--- config.mk ---
export PLATFORM = asap7
export DESIGN_NAME = serial_adder
export DESIGN_NICKNAME = d
export VERILOG_FILES = /design/src/rtl/serial_adder.sv
export SDC_FILE = /design/constraint.sdc
export NUM_CORES = 1
export LEC_CHECK = 0
export BUFFER_PORTS_ARGS = -buffer_cell BUFx2_ASAP7_75t_R
export CAP_MARGIN = 20
export CORE_MARGIN = 1
export CORE_UTILIZATION = 43
export CORNER = BC
export CTS_CLUSTER_SIZE = 14
export DETAILED_ROUTE_END_ITERATION = 12
export PLACE_DENSITY = 0.68
export REMOVE_ABC_BUFFERS = 1
export SYNTH_ARGS = -nofsm -noshare
export SYNTH_HDL_FRONTEND = slang
export SYNTH_SLANG_ARGS = --single-unit
--- constraint.sdc ---
# times in ps, capacitances in fF
create_clock -name clk -period 140 [get_ports clk]
set_input_delay 7 -clock clk [delete_from_list [all_inputs] [get_ports clk]]
set_output_delay 7 -clock clk [all_outputs]
set_load 2 [all_outputs]
--- src/rtl/serial_adder.sv ---
// Bit-serial adder/subtractor: one full-adder cell and a registered carry resolve
// one result bit per clock, LSB first, behind valid/ready handshakes.
module serial_adder #(
    parameter int unsigned WIDTH = 8
) (
    input  logic             clk,
    input  logic             rst_n,
    input  logic             in_valid,
    output logic             in_ready,
    input  logic [WIDTH-1:0] a,
    input  logic [WIDTH-1:0] b,
    input  logic             sub,
    output logic             out_valid,
    input  logic             out_ready,
    output logic [WIDTH-1:0] sum,
    output logic             carry_out,
    output logic             overflow
);

    localparam int unsigned CNT_W = (WIDTH > 2) ? $clog2(WIDTH) : 1;

    typedef enum logic [1:0] {
        S_IDLE = 2'd0,
        S_BUSY = 2'd1,
        S_DONE = 2'd2
    } state_t;

    state_t             r_state;
    state_t             w_state_nxt;
    logic [WIDTH-1:0]   r_a_sh;
    logic [WIDTH-1:0]   r_b_sh;
    logic [WIDTH-1:0]   r_sum;
    logic               r_c;
    logic               r_carry_out;
    logic               r_overflow;
    logic [CNT_W-1:0]   r_cnt;

    logic               w_accept;
    logic               w_last;
    logic               w_s;
    logic               w_c_nxt;

    assign w_accept = in_valid && (r_state == S_IDLE);
    assign w_last   = (r_cnt == CNT_W'(WIDTH - 1));

    // Full-adder cell on the current LSBs of the shift registers
    assign w_s     = r_a_sh[0] ^ r_b_sh[0] ^ r_c;
    assign w_c_nxt = (r_a_sh[0] & r_b_sh[0]) | (r_c & (r_a_sh[0] ^ r_b_sh[0]));

    always_ff @(posedge clk or negedge rst_n) begin
        if (!rst_n) begin
            r_state <= S_IDLE;
        end else begin
            r_state <= w_state_nxt;
        end
    end

    always_comb begin
        w_state_nxt = r_state;
        case (r_state)
            S_IDLE:  if (in_valid) w_state_nxt = S_BUSY;
            S_BUSY:  if (w_last) w_state_nxt = S_DONE;
            S_DONE:  if (out_ready) w_state_nxt = S_IDLE;
            default: w_state_nxt = S_IDLE;
        endcase
    end

    always_comb begin
        in_ready  = (r_state == S_IDLE);
        out_valid = (r_state == S_DONE);
    end

    // Subtraction enters as a + ~b with the +1 supplied through the initial carry
    always_ff @(posedge clk or negedge rst_n) begin
        if (!rst_n) begin
            r_a_sh      <= '0;
            r_b_sh      <= '0;
            r_sum       <= '0;
            r_c         <= 1'b0;
            r_cnt       <= '0;
            r_carry_out <= 1'b0;
            r_overflow  <= 1'b0;
        end else if (w_accept) begin
            r_a_sh      <= a;
            r_b_sh      <= sub ? ~b : b;
            r_c         <= sub;
            r_sum       <= '0;
            r_cnt       <= '0;
            r_carry_out <= 1'b0;
            r_overflow  <= 1'b0;
        end else if (r_state == S_BUSY) begin
            r_sum  <= {w_s, r_sum[WIDTH-1:1]};
            r_a_sh <= {1'b0, r_a_sh[WIDTH-1:1]};
            r_b_sh <= {1'b0, r_b_sh[WIDTH-1:1]};
            r_c    <= w_c_nxt;
            if (w_last) begin
                r_cnt       <= '0;
                r_carry_out <= w_c_nxt;
                r_overflow  <= r_c ^ w_c_nxt;
            end else begin
                r_cnt <= r_cnt + CNT_W'(1);
            end
        end
    end

    assign sum       = r_sum;
    assign carry_out = r_carry_out;
    assign overflow  = r_overflow;

endmodule

--- asap7_excerpts/config.mk ---
# Excerpt of asap7/config.mk
# The design's config.mk overrides what is set with ?=.
export DONT_USE_CELLS          = *x1p*_ASAP7* *xp*_ASAP7*
export DONT_USE_CELLS          += SDF* ICG*
export MIN_ROUTING_LAYER       ?= M2
export MIN_CLK_ROUTING_LAYER   ?= M4
export MAX_ROUTING_LAYER       ?= M7
--- asap7_excerpts/tech.lef ---
# Excerpt of asap7/lef/asap7_tech_1x_201209.lef
LAYER M1
  TYPE ROUTING ;
  DIRECTION VERTICAL ;
  PITCH 0.036 ;
  WIDTH 0.018 ;
END M1
LAYER M2
  TYPE ROUTING ;
  DIRECTION HORIZONTAL ;
  WIDTH 0.018 ;
  PITCH 0.045 0.036 ;
END M2
LAYER M3
  TYPE ROUTING ;
  DIRECTION VERTICAL ;
  PITCH 0.036 ;
  WIDTH 0.018 ;
END M3
LAYER M4
  TYPE ROUTING ;
  DIRECTION HORIZONTAL ;
  PITCH 0.048 ;
  WIDTH 0.024 ;
END M4
LAYER M5
  TYPE ROUTING ;
  DIRECTION VERTICAL ;
  PITCH 0.048 ;
  WIDTH 0.024 ;
END M5
LAYER M6
  TYPE ROUTING ;
  DIRECTION HORIZONTAL ;
  PITCH 0.064 ;
  WIDTH 0.032 ;
END M6
LAYER M7
  TYPE ROUTING ;
  DIRECTION VERTICAL ;
  PITCH 0.064 ;
  WIDTH 0.032 ;
  TYPE ROUTING ;
  DIRECTION VERTICAL ;
END M7
# Excerpt of asap7/lef/asap7sc7p5t_28_R_1x_220121a.lef
SITE asap7sc7p5t
  CLASS CORE ;
  SIZE 0.054 BY 0.270 ;
END asap7sc7p5t
--- asap7_excerpts/setRC.tcl ---
# Excerpt of asap7/setRC.tcl
# kohm/um and fF/um, for estimates until the routed wires are extracted.
set_layer_rc -layer M2 -resistance 4.62311E-02 -capacitance 1.84542E-01
set_layer_rc -layer M3 -resistance 3.63251E-02 -capacitance 1.53955E-01
set_layer_rc -layer M4 -resistance 2.03083E-02 -capacitance 1.89434E-01
set_layer_rc -layer M5 -resistance 1.93005E-02 -capacitance 1.71593E-01
set_layer_rc -layer M6 -resistance 1.18619E-02 -capacitance 1.76146E-01
set_layer_rc -layer M7 -resistance 1.25311E-02 -capacitance 1.47030E-01
set_wire_rc -signal -resistance 3.23151E-02 -capacitance 1.73323E-01
set_wire_rc -clock -resistance 5.13971E-02 -capacitance 1.44549E-01
--- asap7_excerpts/cells.lib ---
/* An excerpt, not the whole library; the values are those that the flow read. It holds, for a
   selection of cell families, the type with the most total area after synthesis. It also covers
   part of the worst setup path after synthesis. Delay tables are given for some arcs of that path.
   Units and nominal conditions, the same in each file, are given once. Everything else is left out.
   */
/* asap7/lib/NLDM/asap7sc7p5t_AO_RVT_FF_nldm_211120.lib.gz */
library (asap7sc7p5t_AO_RVT_FF_nldm_211120) {
  delay_model : table_lookup;
  capacitive_load_unit (1,ff);
  leakage_power_unit : "1pW";
  time_unit : "1ps";
  voltage_unit : "1V";
  input_threshold_pct_fall : 50;
  input_threshold_pct_rise : 50;
  nom_temperature : 0;
  nom_voltage : 0.77;
  output_threshold_pct_fall : 50;
  output_threshold_pct_rise : 50;
  slew_lower_threshold_pct_fall : 10;
  slew_lower_threshold_pct_rise : 10;
  slew_upper_threshold_pct_fall : 90;
  slew_upper_threshold_pct_rise : 90;
  operating_conditions (PVT_0P77V_0C) {
    process : 1;
    temperature : 0;
    voltage : 0.77;
  }
  cell (AO32x1_ASAP7_75t_R) {
    area : 0.11664;
    leakage_power () {
      value : 81.0493;
    }
    pin (Y) {
      direction : output;
      function : "(A1 * A2 * A3) + (B1 * B2)";
    }
    pin (A1) {
      direction : input;
      capacitance : 0.555933;
    }
    pin (A2) {
      direction : input;
      capacitance : 0.469737;
    }
    pin (A3) {
      direction : input;
      capacitance : 0.517448;
    }
    pin (B1) {
      direction : input;
      capacitance : 0.485909;
    }
    pin (B2) {
      direction : input;
      capacitance : 0.443089;
    }
  }
}
/* asap7/lib/NLDM/asap7sc7p5t_INVBUF_RVT_FF_nldm_220122.lib.gz */
library (asap7sc7p5t_INVBUF_RVT_FF_nldm_211120) {
  lu_table_template (delay_template_7x7_x1) {
    variable_1 : input_net_transition;
    variable_2 : total_output_net_capacitance;
  }
  cell (BUFx6f_ASAP7_75t_R) {
    area : 0.1458;
    pin (Y) {
      direction : output;
      function : "A";
      timing () {
        related_pin : "A";
        timing_sense : positive_unate;
        timing_type : combinational;
        cell_rise (delay_template_7x7_x1) {
          index_1 ("5, 10, 20, 40, 80, 160, 320");
          index_2 ("2.88, 5.76, 11.52, 23.04, 46.08, 92.16, 184.32");
          values ( \
            "11.1796, 12.8783, 15.8158, 21.211, 31.6714, 52.4367, 93.878", \
            "12.7552, 14.4453, 17.3573, 22.7503, 33.1754, 54.0266, 95.4381", \
            "15.2904, 17.0001, 19.9247, 25.3504, 35.7968, 56.5456, 97.9057", \
            "18.7636, 20.5212, 23.5191, 28.9429, 39.4394, 60.216, 101.649", \
            "23.2679, 25.1298, 28.2278, 33.6601, 44.03, 64.9119, 106.453", \
            "28.7549, 30.8306, 34.1025, 39.6278, 50.11, 70.8639, 112.367", \
            "34.8474, 37.2272, 40.9109, 46.8083, 57.3144, 77.7961, 119.399" \
          );
        }
      }
    }
    pin (A) {
      direction : input;
      capacitance : 1.33316;
    }
  }
  cell (INVx3_ASAP7_75t_R) {
    area : 0.0729;
    pin (Y) {
      direction : output;
      function : "!A";
      timing () {
        related_pin : "A";
        timing_sense : negative_unate;
        timing_type : combinational;
        cell_fall (delay_template_7x7_x1) {
          index_1 ("5, 10, 20, 40, 80, 160, 320");
          index_2 ("1.44, 2.88, 5.76, 11.52, 23.04, 46.08, 92.16");
          values ( \
            "3.94595, 5.15738, 7.41293, 11.901, 20.8236, 38.685, 74.3975", \
            "4.88319, 6.47355, 8.99894, 13.435, 22.4194, 40.3153, 75.9561", \
            "6.05869, 8.23703, 11.5694, 16.7122, 25.6521, 43.4184, 79.0566", \
            "7.5174, 10.3766, 14.8628, 21.7159, 32.1808, 49.7489, 85.6011", \
            "9.16174, 12.9761, 18.9832, 28.1473, 41.9186, 62.8259, 98.5197", \
            "10.7417, 15.8353, 23.78, 36.1412, 54.7289, 82.2742, 124.39", \
            "11.5176, 18.3699, 29.0326, 45.4385, 70.5542, 107.662, 162.674" \
          );
        }
      }
    }
    pin (A) {
      direction : input;
      capacitance : 1.95945;
    }
  }
}
/* asap7/lib/NLDM/asap7sc7p5t_OA_RVT_FF_nldm_211120.lib.gz */
library (asap7sc7p5t_OA_RVT_FF_nldm_211120) {
  lu_table_template (delay_template_7x7_x1) {
    variable_1 : input_net_transition;
    variable_2 : total_output_net_capacitance;
  }
  cell (OA31x2_ASAP7_75t_R) {
    area : 0.2187;
    pin (Y) {
      direction : output;
      function : "(A1 * B1) + (A2 * B1) + (A3 * B1)";
      timing () {
        related_pin : "A2";
        timing_sense : positive_unate;
        timing_type : combinational;
        cell_rise (delay_template_7x7_x1) {
          index_1 ("5, 10, 20, 40, 80, 160, 320");
          index_2 ("1.44, 2.88, 5.76, 11.52, 23.04, 46.08, 92.16");
          values ( \
            "19.4808, 22.2113, 26.7857, 34.9397, 50.399, 80.8977, 141.731", \
            "20.7572, 23.5001, 28.0835, 36.2286, 51.6879, 82.193, 143.021", \
            "23.7169, 26.425, 31.002, 39.1537, 54.6175, 85.1224, 145.956", \
            "28.6597, 31.4174, 36.0283, 44.1448, 59.6204, 90.1022, 150.946", \
            "35.4879, 38.3288, 42.979, 51.1985, 66.8201, 97.3709, 158.22", \
            "44.9275, 48.0804, 52.866, 61.1982, 76.7234, 107.439, 168.484", \
            "58.7708, 62.1751, 67.3784, 75.8754, 91.5315, 122.068, 182.979" \
          );
        }
      }
    }
    pin (A1) {
      direction : input;
      capacitance : 0.976859;
    }
    pin (A2) {
      direction : input;
      capacitance : 0.981166;
    }
    pin (A3) {
      direction : input;
      capacitance : 1.15869;
    }
    pin (B1) {
      direction : input;
      capacitance : 0.556164;
    }
  }
}
/* asap7/lib/NLDM/asap7sc7p5t_SIMPLE_RVT_FF_nldm_211120.lib.gz */
library (asap7sc7p5t_SIMPLE_RVT_FF_nldm_250407) {
  cell (XOR2x2_ASAP7_75t_R) {
    area : 0.16038;
    cell_leakage_power : 157.72;
    leakage_power () {
      value : 157.72;
    }
    pin (Y) {
      direction : output;
      function : "(A * !B) + (!A * B)";
    }
    pin (A) {
      direction : input;
      capacitance : 0.995826;
    }
    pin (B) {
      direction : input;
      capacitance : 1.08174;
    }
  }
}
/* asap7/lib/NLDM/asap7sc7p5t_SEQ_RVT_FF_nldm_220123.lib */
library (asap7sc7p5t_SEQ_RVT_FF_nldm_220123) {
  cell (DFFASRHQNx1_ASAP7_75t_R) {
    area : 0.37908;
    leakage_power () {
      value : 190.671;
    }
    pin (QN) {
      direction : output;
      function : "IQN";
    }
    pin (CLK) {
      direction : input;
      capacitance : 0.503152;
    }
    pin (D) {
      direction : input;
      capacitance : 0.623429;
    }
    pin (RESETN) {
      direction : input;
      capacitance : 0.802909;
    }
    pin (SETN) {
      direction : input;
      capacitance : 1.16446;
    }
    ff (IQN,IQNN) {
      clear : "!SETN";
      clocked_on : "CLK";
      next_state : "!D";
      preset : "!RESETN";
    }
  }
}
# Word level (Yosys, flattened, before mapping)
# Index checks and enable logic that the tools add are counted.
# totals
word_cells	50
regBits	32
output_inout_bits	12
input_bits	21
# classes
bitwise	7
n_eq_ne	6
n_mux	22
n_reduce_logical	6
add_sub_neg	1
# ops
operator	count
$mux W8	7
$mux W3	3
$mux W1	8
$not A8 Y8	1
$mux W2	3
$pmux W2 S3	1
$ne A2 B2 Y1 const B	2
$reduce_bool A2 Y1	2
$add A3 B1 Y3 const B	1
$eq A3 B3 Y1 const B	1
$reduce_and A3 Y1	1
$xor A1 B1 Y1	3
$and A1 B1 Y1	2
$eq A2 B1 Y1 const B	1
$eq A2 B2 Y1 const B	1
$logic_not A2 Y1	1
$ne A2 B1 Y1 const B	1
$reduce_and A2 Y1	1
$logic_and A1 B1 Y1	1
$or A1 B1 Y1	1

# Depth between registers and ports, before layout
# logic_depth
ltp_word	7
depth_mapped	5
depth_no_buf	4

# Least setup slack after synthesis
# Ideal clock, no wire load.
# synth_path
path_kind	register -> register
from	register r_state[0]
to	register r_cnt[1]
required_ps	125.2
t_arrival_ps	140.2
path_stages_with_launch	6
setup_ps	14.8
path_slack_ps	-14.9
path_buffers	1
synth_period_minus_slack_ps	154.9
path_cell_list	DFFASRHQNx1 -> INVx3 -> NAND2x1 -> BUFx6f -> AND2x4 -> OA31x2
# synth_via
elab_chain_cells	3
word_cells_on_any_way	5
classes_between	eq/ne (1); mux (1); reduce/logical (3)
# synth_rtl
element	line	text
start, declared	28	state_t r_state;
start signal, assigned	54	r_state <= w_state_nxt;
$logic_not A2 Y1	43	assign w_accept = in_valid && (r_state == S_IDLE);
$logic_and A1 B1 Y1	43	
$mux W3 / $reduce_bool A2 Y1 (equally long branches)	n/a	
end signal, assigned	101	r_cnt <= r_cnt + CNT_W'(1);
end, declared	36	logic [CNT_W-1:0] r_cnt;
# Parallel ways exist; a longest one is shown, timed or not.
# A chain may end at the register's enable or synchronous reset.

# Worst setup path after layout
# Ends and elaborated chain as after synthesis.

# The excerpt's cells in the synthesized netlist
# synth_cell_usage
cell_type	count	area_um2
DFFASRHQNx1	32	12.131
AO32x1	16	1.866
XOR2x2	7	1.123
BUFx6f	4	0.583
OA31x2	1	0.219
INVx3	1	0.073
other types (24)	98	8.719
total	159	24.713

# Slew, load and delay along the worst setup path after synthesis
# Ideal clock, no wire load.
# synth_path_start
path_kind	register -> register
launch_clk_at_ps	0.0
# synth_arcs
cell_type	pins	edge_in_out	input_transition_ps	load_cap_fF	arc_delay_ps	out_arrival_ps
DFFASRHQNx1	CLK to QN	rise to rise	0.0	4.96	51.8	51.8
INVx3	A to Y	rise to fall	39.3	5.41	14.2	66.0
NAND2x1	A to Y	fall to rise	17.6	2.67	17.3	83.3
BUFx6f	A to Y	rise to rise	22.6	6.34	17.7	101.1
AND2x4	B to Y	rise to rise	10.1	6.67	18.7	119.8
OA31x2	A2 to Y	rise to rise	14.0	0.62	20.4	140.2
# synth_capture
t_arrival_ps	140.2
required_ps	125.2
path_slack_ps	-14.9

==> metrics <==
port bufs=32; ANT nets after route=0; Starting DRT DRC Count=39; Final Max Slew Viols=0; area grow syn2layout=40.1%; DP Area=31.4 µm²; worst hold endpoint=r_b_sh[6]$_DFFE_PN0P_; Yosys top cell area share=49.1%; Data arrival, critical path=180 ps; most frequent cell after synthesis=DFFASRHQNx1; layout cell share with drive strength beyond 1=45.2%; GP Congestion=0.505; Register-to-Register Setup Slack=-18 ps; I/O Pins=33; Synth cell types=30; Peak supply drop=12.6 mV; Starting Density=45.2%; crit path launch type=flop; FP Rows=27; drt first pass iters=3; DR WL M3=246 µm; DRT Wirelength=484 µm; CP max-delay cell=DFFASRHQNx1; height of the die=9.58 µm; drt drc=0; slowest stage delay, CP=55 ps; crit path from=r_state[0]$_DFFE_PN0P_; FFs w/ async S/R, synth=100%; RSZ-0062 raised after global routing=yes; clock skew after layout=2.51 ps; CP max FO=7; Layout fillers=308; fmax=6330 MHz; CP cell instances=BUFx3 -> AND2x4 -> NAND2x2 -> AND2x4 -> OA31x2; largest net degree at the start of global routing=21; detailed placement HPWL=341 µm; clock tree buffer depth=2; fin nets=296; CTS buffer count=5; CP dominant cell by count=AND2x4; M2 wire length=167 µm; GR Overflow Total=0; CP Class=flop to flop; max-cap violations=0; failing checks=setup timing; post-synthesis xor/xnor area fraction=5.19%; Yosys reg bits=32; cell area after synthesis=24.7 µm²; total track usage=6.91%; setup slack after layout=-18.0 ps; Adder-Cell Fraction of Synth Area=0.826%; Ys Warns=1; die area=91.8 µm²; clock transition at the registers of the reported paths=19 ps; Mean Syn Cell Area=0.155 µm²; wire length on M4=51 µm; outcome=finished, violations left; reg2reg start=r_state[0]$_DFFE_PN0P_; min-delay src=b[6]; worst skew pair latency=35 ps; placed cells=292; drt wl/cell=1.48 µm; Tmin final=158 ps; Final period util=113%; routed vias/inst=5.82; Crit path max-delay family=flip-flops; complex-gate fraction of the synthesized area=22.7%; sequential area share after synthesis=49.1%; Req. time, crit path=162 ps; Hold Fails Final Rpt=0; Core Util, Final=63.3%; Post-Route Setup TNS=-425 ps; ant diodes=0; CTS Root Cell=BUFx2; Yosys top cell by area=DFFASRHQNx1; RR Endpoint=r_cnt[1]$_DFFE_PN0P_; core area=54.7 µm²; Crit. End Element=flop; Final setup viols=33; Cells after Synth=159; Final Cell Area=34.6 µm²; Worst-Margin Slew=64.9 ps; first-pass GRT wire length=799 µm; Simple-Gate Fraction of Synth Area=13.2%; Clock H-tree levels=2; vias=1897; top_reg_cell synth=DFFASRHQNx1; pwr dens=58700 nW/µm²; synth top area cells=DFFASRHQNx1 (49%), AO32x1 (7.6%), AO21x1 (6.4%); Hold Path Stages=4; vias in the first global route=1841; CTS Sinks=32; CTS tree=done; Worst Path Buf+Inv=1; hold slack=2.36 ps; normalized max-slew margin=79.7%; Die Width=9.58 µm; largest family of logic cells by synthesized area=compound AO/OA/AOI/OAI gates; static leakage=17.7 nW; R2R depth=5; Min-Delay Path Class=primary input to flop; Non-Filler Instances=326; list of most frequent post-synthesis cells=DFFASRHQNx1 (32), INVx1 (22), AO21x1 (18), AO32x1 (16), AND3x1 (12)
-- cells by family after synthesis --
kind of cell,after synthesis
compound gates,48
buf+inv,35
simple gates,34
flops,32
xor+xnor,8
fa+ha+maj,1
other cells,1
-- through the flow --
step                setup WS, ps  power (mW)
floorplan                  -88.1        1.43
global placement           -13.3        1.78
detailed placement         -15.5        1.79
CTS                        -18.9        2.02
global route               -21.9        2.11
finish                     -18.0        2.03
-- layout make-up --
cell class	count	area, µm²	area share (%)
flip-flops and latches	32	12.1	35.0
repair buffers	87	7.39	21.4
clock buffers	5	0.365	1.05
well taps	54	1.57	4.55
tie cells	32	1.40	4.04
multi-input cells	92	10.7	30.8
inverters	24	1.09	3.16
-- cells in the final DEF, fill, tap and decap left out, drive strengths merged, types with 3 or more instances in the layout --
| cell type | n |
|---|---|
| AND2 | 13 |
| AND3 | 13 |
| AO21 | 19 |
| AO32 | 16 |
| AOI211 | 7 |
| BUF | 92 |
| DFFASRHQN | 32 |
| INV | 24 |
| NAND2 | 4 |
| OAI21 | 3 |
| TIEHI | 32 |
| XOR2 | 7 |
-- worst min-delay path, stage by stage --
cell and delay (ps):
BUFx2 10, BUFx2 12, XNOR2x2 16, OAI21x1 6
-- sequential cells by signal (all words and copies together) (netlist names) --
signal	count
carry_out	1
overflow	1
r_a_sh	8
r_b_sh	8
r_c	1
r_cnt	3
r_state	2
sum	8
-- where the power goes --
group | switching [mW] | leakage, nW | internal (mW)
logic | 0.548 | 13.9 | 0.676
clock network | 0.101 | 0.217 | 0.0485
registers | 0.0977 | 3.60 | 0.561
total | 0.747 | 17.7 | 1.29
-- layer usage --
layer  part of all wire, %  vias up  global-route usage (%)
M7                       0        -                       0
M6                       0        0                       0
M5                     3.9        0                    1.91
M4                      11       17                    2.83
M3                      51      101                    14.7
M2                      35     1037                    14.2
M1                       -      742                       -
-- worst max-delay path by stage --
stage | cells past startpoint | end | slack, ps
finish | 5 | r_cnt[1]$_DFFE_PN0P_ | -18
global route | 4 | in_ready | -22
CTS | 4 | in_ready | -19
detailed placement | 5 | r_cnt[1]$_DFFE_PN0P_ | -16
global placement | 5 | r_cnt[1]$_DFFE_PN0P_ | -13
floorplan | 3 | r_cnt[1]$_DFFE_PN0P_ | -88
-- what timing repair did --
| item | in CTS | in global routing |
|---|---|---|
| pin swaps | 19 | 3 |
| hold endpoints to repair | 48 | 4 |
| endpoints found under the setup margin | 32 | 32 |
| gates resized for setup | 17 | 0 |
| hold buffers | 22 | 2 |
| cloned | 1 | 1 |
| setup buffers | 1 | 2 |
Power figures use the tool's default switching activity.
